[src/rtl/mult32_seq_ctrl.sv]
// Sequential shift-add multiplier: one multiplier bit per clock, WIDTH-edge fixed latency.
// Optional macro MULT_SEQ_ABORT_EN adds an abort input that cancels an operation in CALC.
module mult32_seq_ctrl #(
  parameter int WIDTH = 32
) (
  input  logic               clk,
  input  logic               rst_n,
  input  logic               start,
`ifdef MULT_SEQ_ABORT_EN
  input  logic               abort,
`endif
  input  logic [WIDTH-1:0]   a,
  input  logic [WIDTH-1:0]   b,
  output logic               busy,
  output logic               done,
  output logic [2*WIDTH-1:0] product
);

  localparam int CW = (WIDTH > 1) ? $clog2(WIDTH) : 1;
  localparam logic [CW-1:0] LAST_CNT = CW'(WIDTH - 1);

  typedef enum logic {IDLE = 1'b0, CALC = 1'b1} state_t;

  state_t             state_q;
  logic [WIDTH-1:0]   mcand_q;
  logic [2*WIDTH-1:0] acc_q;
  logic [CW-1:0]      cnt_q;
  logic               busy_q;
  logic               done_q;
  logic [2*WIDTH-1:0] product_q;

  logic [WIDTH:0]     sum_d;
  logic [2*WIDTH-1:0] acc_d;
  logic               abort_s;

`ifdef MULT_SEQ_ABORT_EN
  assign abort_s = abort;
`else
  assign abort_s = 1'b0;
`endif

  // One iteration: conditional add into the upper half, then shift {carry, acc} right.
  always_comb begin
    sum_d = {1'b0, acc_q[2*WIDTH-1:WIDTH]};
    acc_d = acc_q;
    if (acc_q[0]) begin
      sum_d = {1'b0, acc_q[2*WIDTH-1:WIDTH]} + {1'b0, mcand_q};
    end else begin
      sum_d = {1'b0, acc_q[2*WIDTH-1:WIDTH]};
    end
    acc_d = {sum_d, acc_q[WIDTH-1:1]};
  end

  // Control FSM with registered busy/done/product.
  always_ff @(posedge clk or negedge rst_n) begin
    if (!rst_n) begin
      state_q   <= IDLE;
      mcand_q   <= {WIDTH{1'b0}};
      acc_q     <= {(2*WIDTH){1'b0}};
      cnt_q     <= {CW{1'b0}};
      busy_q    <= 1'b0;
      done_q    <= 1'b0;
      product_q <= {(2*WIDTH){1'b0}};
    end else begin
      done_q <= 1'b0;
      case (state_q)
        IDLE: begin
          if (start) begin
            mcand_q <= a;
            acc_q   <= {{WIDTH{1'b0}}, b};
            cnt_q   <= {CW{1'b0}};
            busy_q  <= 1'b1;
            state_q <= CALC;
          end else begin
            busy_q  <= 1'b0;
          end
        end
        CALC: begin
          if (abort_s) begin
            busy_q  <= 1'b0;
            state_q <= IDLE;
          end else begin
            acc_q <= acc_d;
            cnt_q <= cnt_q + {{(CW-1){1'b0}}, 1'b1};
            // Completion wins over a start sampled this edge: start while busy is ignored.
            if (cnt_q == LAST_CNT) begin
              product_q <= acc_d;
              done_q    <= 1'b1;
              busy_q    <= 1'b0;
              state_q   <= IDLE;
            end else begin
              busy_q    <= 1'b1;
            end
          end
        end
        default: begin
          busy_q  <= 1'b0;
          state_q <= IDLE;
        end
      endcase
    end
  end

  assign busy    = busy_q;
  assign done    = done_q;
  assign product = product_q;

endmodule

[config.mk]
export PLATFORM = asap7
export DESIGN_NAME = mult32_seq_ctrl
export DESIGN_NICKNAME = d
export VERILOG_FILES = /design/src/rtl/mult32_seq_ctrl.sv
export SDC_FILE = /design/constraint.sdc
export NUM_CORES = 1
export LEC_CHECK = 0
export BUFFER_PORTS_ARGS = -buffer_cell BUFx3_ASAP7_75t_R
export CORE_MARGIN = 3
export CORE_UTILIZATION = 54
export CORNER = BC
export DETAILED_ROUTE_END_ITERATION = 6
export GPL_ROUTABILITY_DRIVEN = 0
export HOLD_SLACK_MARGIN = 5.0
export PLACE_DENSITY = 0.87
export SYNTH_ARGS = -nofsm -noshare
export SYNTH_HDL_FRONTEND = slang
export SYNTH_SLANG_ARGS = --single-unit
export TNS_END_PERCENT = 1
[constraint.sdc]
# times in ps, capacitances in fF
create_clock -name clk -period 307 [get_ports clk]
set_input_delay 30.7 -clock clk [delete_from_list [all_inputs] [get_ports clk]]
set_output_delay 30.7 -clock clk [all_outputs]
set_load 2 [all_outputs]
==> results of run 1 <==
per-layer routing:
| layer | vias up | track usage (%) | share of wire, % |
|---|---|---|---|
| M3 | 897 | 18.3 | 51 |
| M4 | 95 | 4.26 | 15 |
| M5 | 0 | 1.84 | 2.7 |
| M7 | - | 0 | 0 |
| M6 | 0 | 0 | 0 |
| M1 | 4520 | - | - |
| M2 | 6804 | 17.5 | 31 |
cells in the mapped netlist (all sizes together), types with 2 or more instances:
cell       number
AND2           53
OAI22           5
OA211          42
BUF            89
MAJ            17
OR2            22
NOR3            4
DFFASRHQN     167
AO32            5
OR3            49
OR4            15
AOI21          60
NOR2           34
AND4           18
AO221           7
NAND3           5
AND3           27
AO211           3
AO31            3
AOI22           2
INV           100
AND5            3
OA221           2
XNOR2          45
AO21           66
OAI21          42
OA21           68
XOR2           33
NAND2         133
OA22            4
AOI211          3
OR5             5
worst paths after layout:
kind | to | slack, ps | depth (start not counted)
worst max-delay path | acc_q[63] | 5 | 11
worst min-delay path | cnt_q[3] | 8 | 4
worst max register to register | acc_q[63] | 5 | 11
worst min register to register | acc_q[5] | 38 | 1
max in group asynchronous | product[57] | 242 | 4
min in group clk | mcand_q[12] | 9 | 5
what timing repair did:
item | 4_1_cts | 5_1_grt
setup endpoints to repair | 0 | 10
hold buffers | 151 | 0
endpoints found under the hold margin | 102 | 0
gates resized for setup | 0 | 1
setup buffers | 0 | 1
per-stage QoR:
| stage | cells | util (%) |
|---|---|---|
| floorplan | 1302 | - |
| detailed placement | 1529 | 62.9 |
| global route | 1713 | 69.3 |
| finish | 1713 | 69.3 |
| CTS | 1712 | 69.3 |
| global placement | 1529 | 62.9 |
power by group through the flow:
stage | Clock, mW | Sequential, mW | Combinational (mW)
2_1_floorplan | 0 | 1.79 | 4.00
5_1_grt | 0.803 | 1.92 | 4.90
4_1_cts | 0.778 | 1.89 | 4.69
3_3_place_gp | 0 | 1.90 | 4.54
6_report | 0.773 | 1.89 | 4.72
3_5_place_dp | 0 | 1.90 | 4.58
layout by cell type (no fill, tap or decap), drive strengths merged:
cell       count
AOI21         60
AOI211         3
FA             1
OAI22          5
AND3          27
DFFASRHQN    167
OR5            5
BUF          361
AO32           5
AO211          3
AND2          53
OA21          68
AND5           3
NAND3          5
NOR2          34
OAI21         42
AND4          18
TIEHI        167
INV          105
AO21          66
AO221          7
AO22           1
AOI22          2
AO31           3
OR2           22
OA211         42
XNOR2         45
OA22           4
XOR2          33
OR3           49
OA222          1
NOR3           4
OR4           15
OA221          2
MAJ           17
AOI221         1
CKINVDC       10
NAND2        133
flip-flops by register name (all words and copies together) (netlist names):
name	count
acc_q	64
cnt_q	5
done	1
mcand_q	32
product	64
busy	1
layout make-up:
class,count,area (µm²)
Fill cell,1307,87.9
Clock buffer,17,3.37
Timing Repair Buffer,344,28.4
Tie cell,167,7.30
Inverter,100,4.43
Clock inverter,15,3.85
Sequential cell,167,63.3
Multi-Input combinational cell,779,84.4
Tap cell,124,3.62
critical path, stage by stage, from the launching register on:
cell and delay (ps):
DFFASRHQNx1 47, NOR2x1 16, FAx1 20, MAJx2 25, OA211x2 25, OR4x1 28, AO21x1 21, OA21x2 24
OA21x2 22, OA211x2 24, OR3x1 22, NAND2x1 10
cell families after synthesis:
kind of cell	Yosys count	synth area share, %
compound gates	315	22.3
xor+xnor	78	7.95
fa+ha+maj	18	1.53
buf+inv	189	7.41
flops	167	39.7
other cells	1	0.0274
simple gates	368	21.1
==> impl_metrics.env, run 1 <==
export IMPL_path_class="reg2reg"
export IMPL_postLayoutSetupSlackWorst_ps=5.38
export IMPL_rows=62
export IMPL_p_per_area_mw_per_mm2=37200
export IMPL_leakage_nw=110
export IMPL_min_path_type="in2async"
export IMPL_dp_hpwl_um=2730
export IMPL_synth_area_top_cells="DFFASRHQNx1 40%, NAND2x1 7.3%, AOI21x1 4.4%"
export IMPL_setup_violations_final=0
export IMPL_p_sw_share_pct=41.4
export IMPL_syn_inst=1136
export IMPL_port_buffers=132
export IMPL_fin_setup_tns_ps=0
export IMPL_root_buffer="BUFx4"
export IMPL_yosys_register_bits=167
export IMPL_die_w_um=23.2
export IMPL_maxSlewViolCount=0
export IMPL_async_flop_share_pct=100
export IMPL_syn_to_final_growth_pct=24.5
export IMPL_startpoint="mcand_q[0]"
export IMPL_worstSetupEndpointType="register"
export IMPL_fmax_mhz=3320
export IMPL_yosysWarningCount=1
export IMPL_skew_ps=4.93
export IMPL_clkLatencyLatePin_ps=67
export IMPL_combPwrFrac_pct=63.9
export IMPL_power_clock_fraction_pct=10.5
export IMPL_power_total_mw=7.38
export IMPL_grt_max_degree=76
export IMPL_die_area_um2=538
export IMPL_ir_worst_vdd_mv=10.5
export IMPL_core_area_um2=287
export IMPL_grt_use_total_pct=8.64
export IMPL_io_pin_count=133
export IMPL_ys_seq_area_share_pct=39.7
export IMPL_grt_overflow=0
export IMPL_timing_final_crit_share_pct=98.2
export IMPL_clockBufferDepth=2
export IMPL_grt_pass1_vias=11300
export IMPL_grt_pass1_wl_um=6000
export IMPL_wirelength_um=3870
export IMPL_critPathArrivalTime_ps=352
export IMPL_clkSlewWorstSetupHoldPaths_ps=15
export IMPL_hold_slack_ps=8.47
export IMPL_hold_viol=0
export IMPL_rsz0062_at_grt="false"
export IMPL_reg2reg_from="mcand_q[0]"
export IMPL_synth_distinct_cells=46
export IMPL_tritoncts="built"
export IMPL_start_util_pct=55.7
export IMPL_pwr_share_seq_pct=25.6
export IMPL_via_per_inst=7.19
export IMPL_nNetsFinal=1644
export IMPL_detail_route_antenna_nets=0
export IMPL_drtPass1Iterations=6
export IMPL_post_dp_cell_area_um2=180
export IMPL_dieHeight_um=23.2
export IMPL_yosysTopAreaCell="DFFASRHQNx1"
export IMPL_cts_sinks=167
export IMPL_syn_area_per_cell_um2=0.140
export IMPL_critical_path_max_fanout=3
export IMPL_outcome="finished clean"
export IMPL_wl_m3_um=1980
export IMPL_vias=12300
export IMPL_wl_m2_um=1210
export IMPL_yosysTopAreaCellShare_pct=39.7
export IMPL_drc_errors=0
export IMPL_switchingPower_mw=3.06
export IMPL_fin_crit_ps=302
export IMPL_crit_path_start_kind="register"
export IMPL_synth_main_ff_cell="DFFASRHQNx1"
export IMPL_relSlewSlack_pct=57.0
export IMPL_tightest_slew_ps=138
export IMPL_wire_per_inst_um=2.26
export IMPL_antennaDiodeCount=0
export IMPL_postLayoutCellArea_um2=199
export IMPL_post_place_ws_ps=11.1
export IMPL_route_m4_wl_um=568
export IMPL_p_int_mw=4.33
export IMPL_drt_iter0_drc=362
export IMPL_crit_required_ps=357
export IMPL_netlist_area_um2=160
export IMPL_cap_viol_max_count=0
export IMPL_drive_gt1_share_pct=41.9
export IMPL_cts_buffers=17
export IMPL_htree_levels=4
Note: power is estimated with default switching activity, not from simulation.
==> run 2, diff against run 1 <==
==> constraint.sdc (replaced) <==
# times in ps, capacitances in fF
create_clock -name clk -period 307 [get_ports clk]
set_input_delay 61.4 -clock clk [delete_from_list [all_inputs] [get_ports clk]]
set_output_delay 61.4 -clock clk [all_outputs]
set_load 2 [all_outputs]
==> run 2 against run 1 <==
Net effect: clock power decreased by 3.5%; sequential share of layout area rose by 1.7 points; critical path depth unchanged; via count decreased by 5.0%; die area unchanged; final cell count down 8.1%; critical path type unchanged.
==> impl_metrics.env, run 2 (synthesis gave the netlist of run 1 again) <==
export IMPL_die_w_um=23.2
export IMPL_dp_cells=1526
export IMPL_postLayoutCellArea_um2=189
export IMPL_leakage_nw=104
export IMPL_antennaDiodeCount=0
export IMPL_cp_slowest_cell="DFFASRHQNx1"
export IMPL_p_int_mw=4.24
export IMPL_pwr_share_seq_pct=26.2
export IMPL_tightest_slew_ps=139
export IMPL_hold_viol=0
export IMPL_drtPass1Iterations=5
export IMPL_cts_buffers=17
export IMPL_rows=62
export IMPL_wire_per_inst_um=2.35
export IMPL_critPathBufInv=0
export IMPL_setup_violations_final=0
export IMPL_combPwrFrac_pct=63.5
export IMPL_relSlewSlack_pct=56.5
export IMPL_p_sw_share_pct=41.6
export IMPL_postCtsSetupBuffers=0
export IMPL_outcome="finished clean"
export IMPL_die_area_um2=538
export IMPL_nNetsFinal=1506
export IMPL_crit_path_start_kind="register"
export IMPL_dp_hpwl_um=2760
export IMPL_crit_required_ps=358
export IMPL_start_util_pct=55.7
export IMPL_dieHeight_um=23.2
export IMPL_syn_to_final_growth_pct=18.2
export IMPL_hold_depth=2
export IMPL_stdcell_count=1575
export IMPL_grt_overflow=0
export IMPL_reg2regPathDepth=11
export IMPL_clkLatencyLatePin_ps=66
export IMPL_final_cell_mix="179 x BUFx3, 167 x DFFASRHQNx1, 167 x TIEHIx1"
export IMPL_worstPathCellList="NOR2x1 -> FAx1 -> MAJx2 -> OA211x2 -> OR4x1 -> AO21x2 -> OA21x2 -> OA21x2 -> OA211x2 -> OR3x1 -> NAND2x1"
export IMPL_vias=11700
export IMPL_htree_levels=4
export IMPL_cap_viol_max_count=0
export IMPL_drt_iter0_drc=321
export IMPL_maxSlewViolCount=0
export IMPL_post_dp_cell_area_um2=180
export IMPL_switchingPower_mw=3.02
export IMPL_grt_use_total_pct=8.27
export IMPL_drc_errors=0
export IMPL_grt_pass1_vias=10800
export IMPL_cp_depth=11
export IMPL_path_class="reg2reg"
export IMPL_drive_gt1_share_pct=36.5
export IMPL_layout_commonest_cell="BUFx3"
export IMPL_skew_ps=4.50
export IMPL_fmax_mhz=3310
export IMPL_tritoncts="built"
export IMPL_critical_path_max_fanout=3
export IMPL_worstSetupEndpointType="register"
export IMPL_grt_max_degree=90
export IMPL_rsz0062_at_grt="true"
export IMPL_detail_route_antenna_nets=0
export IMPL_io_pin_count=133
export IMPL_min_path_type="in2reg"
export IMPL_fin_setup_tns_ps=0
export IMPL_port_buffers=132
export IMPL_cts_sinks=167
export IMPL_wirelength_um=3710
export IMPL_root_buffer="BUFx4"
export IMPL_grt_pass1_wl_um=5730
export IMPL_clkSlewWorstSetupHoldPaths_ps=15
export IMPL_critPathMaxStageDelay_ps=45
export IMPL_fin_util_pct=65.8
export IMPL_p_per_area_mw_per_mm2=38500
export IMPL_critPathArrivalTime_ps=353
export IMPL_fin_crit_ps=302
export IMPL_timing_final_crit_share_pct=98.3
export IMPL_cp_top_family="compound AO/OA/AOI/OAI gates"
export IMPL_clockBufferDepth=2
export IMPL_power_clock_fraction_pct=10.3
export IMPL_ir_worst_vdd_mv=11.7
export IMPL_via_per_inst=7.43
export IMPL_core_area_um2=287
==> run 2: repair_timing <==
action	4_1_cts	5_1_grt
endpoints found under the hold margin	8	15
setup endpoints to repair	0	11
resized for setup	0	2
hold buffers	8	9
==> run 2: final timing paths <==
path / slack (ps) / end / from
min in group asynchronous: 15 / product[42] / rst_n
min: 9 / mcand_q[3] / a[3]
max in group asynchronous: 198 / acc_q[63] / rst_n
min reg2reg: 39 / acc_q[0] / acc_q[1]
max: 5 / acc_q[63] / acc_q[32]
max reg2reg: 5 / acc_q[63] / acc_q[32]
==> run 2: power by group through the flow <==
stage | clock (mW) | sequential [mW] | combinational (mW)
detailed placement | 0 | 1.92 | 4.57
CTS | 0.753 | 1.90 | 4.59
global route | 0.780 | 1.93 | 4.78
global placement | 0 | 1.91 | 4.51
floorplan | 0 | 1.79 | 4.00
finish | 0.746 | 1.90 | 4.61
==> run 2: worst reg2reg max path, stage by stage (launching register included) <==
cell	delay, ps
DFFASRHQNx1	45
NOR2x1	15
FAx1	22
MAJx2	26
OA211x2	26
OR4x1	29
AO21x2	22
OA21x2	23
OA21x2	23
OA211x2	24
OR3x1	22
NAND2x1	10
==> run 2: metal layers <==
layer | share of wire [%] | vias to the layer above | track usage, % | routed length [µm]
M2 | 31 | 6487 | 16.7 | 1150
M3 | 51 | 854 | 17.0 | 1890
M7 | 0 | - | 0 | 0
M6 | 0 | 0 | 0 | 0
M1 | - | 4245 | - | -
M4 | 16 | 110 | 4.85 | 577
M5 | 2.5 | 0 | 1.79 | 94
==> run 2: cell type report <==
cell class | count | area, µm²
Clock buffer | 17 | 3.37
Clock inverter | 15 | 3.57
Fill cell | 1422 | 97.9
Inverter | 100 | 4.43
Multi-Input combinational cell | 779 | 84.4
Sequential cell | 167 | 63.3
Tap cell | 124 | 3.62
Tie cell | 167 | 7.30
Timing Repair Buffer | 206 | 18.6
==> run 2: stage by stage <==
stage                     setup slack [ps]  hold WS, ps  power (mW)
final                                 5.30         9.00        7.26
after CTS                             3.99         5.09        7.24
after detailed placement              8.15         38.3        6.48
after global placement                13.3         38.7        6.42
after floorplan                       4.77         36.9        5.79
after global routing                 -2.75         5.02        7.48
==> run 3, diff against run 2 <==
- REMOVE_ABC_BUFFERS: not set -> 1
==> run 3 against run 2 <==
Net effect: final cell count fell by 0.83%; sequential cell count unchanged; clock skew increased by 0.39 ps; clock power hardly changed; combinational power is 1% lower; routed wire length decreased by 2.1%; critical endpoint is now acc_q[57]; largest cell class unchanged; highest routed layer unchanged.
==> impl_metrics.env, run 3 (synthesis gave the netlist of run 1 again) <==
export IMPL_syn_to_final_growth_pct=17.0
export IMPL_root_buffer="BUFx4"
export IMPL_clockBufferDepth=2
export IMPL_rsz0062_at_grt="true"
export IMPL_worstSetupEndpointType="register"
export IMPL_wire_per_inst_um=2.32
export IMPL_fin_crit_ps=300
export IMPL_stdcell_count=1562
export IMPL_crit_required_ps=357
export IMPL_skew_ps=4.90
export IMPL_nNetsFinal=1494
export IMPL_drive_gt1_share_pct=35.8
export IMPL_post_dp_cell_area_um2=180
export IMPL_timing_final_crit_share_pct=97.7
export IMPL_drc_errors=0
export IMPL_min_path_type="in2reg"
export IMPL_detail_route_antenna_nets=0
export IMPL_relSlewSlack_pct=59.4
export IMPL_cap_viol_max_count=0
export IMPL_crit_path_start_kind="register"
export IMPL_tightest_slew_ps=130
export IMPL_die_w_um=23.2
export IMPL_wl_m2_um=1130
export IMPL_layout_commonest_cell="BUFx3"
export IMPL_leakage_nw=103
export IMPL_htree_levels=4
export IMPL_drt_iter0_drc=352
export IMPL_antennaDiodeCount=0
export IMPL_postLayoutCellArea_um2=187
export IMPL_outcome="finished clean"
export IMPL_grt_pass1_vias=10600
export IMPL_dieHeight_um=23.2
export IMPL_top_layer="M5"
export IMPL_grt_use_total_pct=8.08
export IMPL_route_m4_wl_um=607
export IMPL_clkSlewWorstSetupHoldPaths_ps=16
export IMPL_fmax_mhz=3330
export IMPL_path_class="reg2reg"
export IMPL_wl_m3_um=1790
export IMPL_port_buffers=132
export IMPL_grt_overflow=0
export IMPL_core_area_um2=287
export IMPL_tritoncts="built"
export IMPL_drtPass1Iterations=4
export IMPL_maxSlewViolCount=0
export IMPL_p_per_area_mw_per_mm2=38600
export IMPL_vias=11400
export IMPL_start_util_pct=55.7
export IMPL_dp_cells=1527
export IMPL_critPathArrivalTime_ps=351
export IMPL_dp_hpwl_um=2740
export IMPL_hold_viol=0
export IMPL_ir_worst_vdd_mv=11.3
export IMPL_clkLatencyLatePin_ps=65
export IMPL_rows=62
export IMPL_grt_pass1_wl_um=5600
export IMPL_die_area_um2=538
export IMPL_final_cell_mix="184 x BUFx3, 167 x DFFASRHQNx1, 167 x TIEHIx1"
export IMPL_cts_sinks=167
export IMPL_cts_buffers=17
export IMPL_via_per_inst=7.33
export IMPL_wirelength_um=3630
export IMPL_critical_path_max_fanout=3
export IMPL_io_pin_count=133
export IMPL_setup_violations_final=0
export IMPL_grt_max_degree=56
==> run 3: what timing repair did <==
action | CTS | global route
gates resized for setup | 0 | 1
setup buffers | 1 | 1
setup endpoints to repair | 3 | 11
pin swaps | 0 | 2
hold buffers | 1 | 1
endpoints found under the hold margin | 17 | 1
==> run 3: metrics by stage <==
stage	TNS, ps	util (%)	power, mW	hold slack, ps	worst slack, ps
floorplan	-45779	-	5.65	36.9	-394
global placement	0	62.9	6.39	38.8	5.09
detailed placement	0	62.9	6.45	38.8	2.16
CTS	0	65.1	7.20	6.24	1.90
global route	-0.424	65.1	7.43	5.19	-0.424
finish	0	65.1	7.20	8.74	6.94
==> run 3: final timing paths <==
| check | slack, ps | depth (start not counted) | from | endpoint |
|---|---|---|---|---|
| max in group asynchronous | 202 | 3 | rst_n | product[7] |
| max reg2reg | 7 | 11 | mcand_q[1] | acc_q[57] |
| min | 9 | 2 | a[8] | mcand_q[8] |
| min in group asynchronous | 10 | 2 | rst_n | mcand_q[17] |
| max | 7 | 11 | mcand_q[1] | acc_q[57] |
| min reg2reg | 39 | 1 | acc_q[13] | acc_q[12] |
==> run 3: critical path, cell delays in order (launching register included) <==
cell	delay (ps)
DFFASRHQNx1	49
INVx2	12
FAx1	21
MAJx2	26
OA211x2	25
OR4x1	28
AO21x2	20
AND2x2	15
OR4x1	31
NAND2x1	15
OR5x1	18
AND4x2	24
==> run 3: metal layers <==
layer	up-vias	global-route usage [%]
M2	6326	16.7
M7	-	0
M5	0	1.93
M4	84	4.49
M6	0	0
M1	4225	-
M3	807	16.3
==> run 3: area by class of cell <==
class | count | area, µm²
Multi-Input combinational cell | 779 | 84.4
Timing Repair Buffer | 194 | 17.4
Fill cell | 1434 | 99.9
Tie cell | 167 | 7.30
Clock inverter | 12 | 2.39
Tap cell | 124 | 3.62
Clock buffer | 19 | 3.78
Sequential cell | 167 | 63.3
Inverter | 100 | 4.43
==> run 3: power breakdown <==
group	switching (mW)	internal, mW	total (mW)
combinational	2.15	2.40	4.55
sequential	0.430	1.47	1.90
clock	0.367	0.378	0.745
total	2.95	4.25	7.20
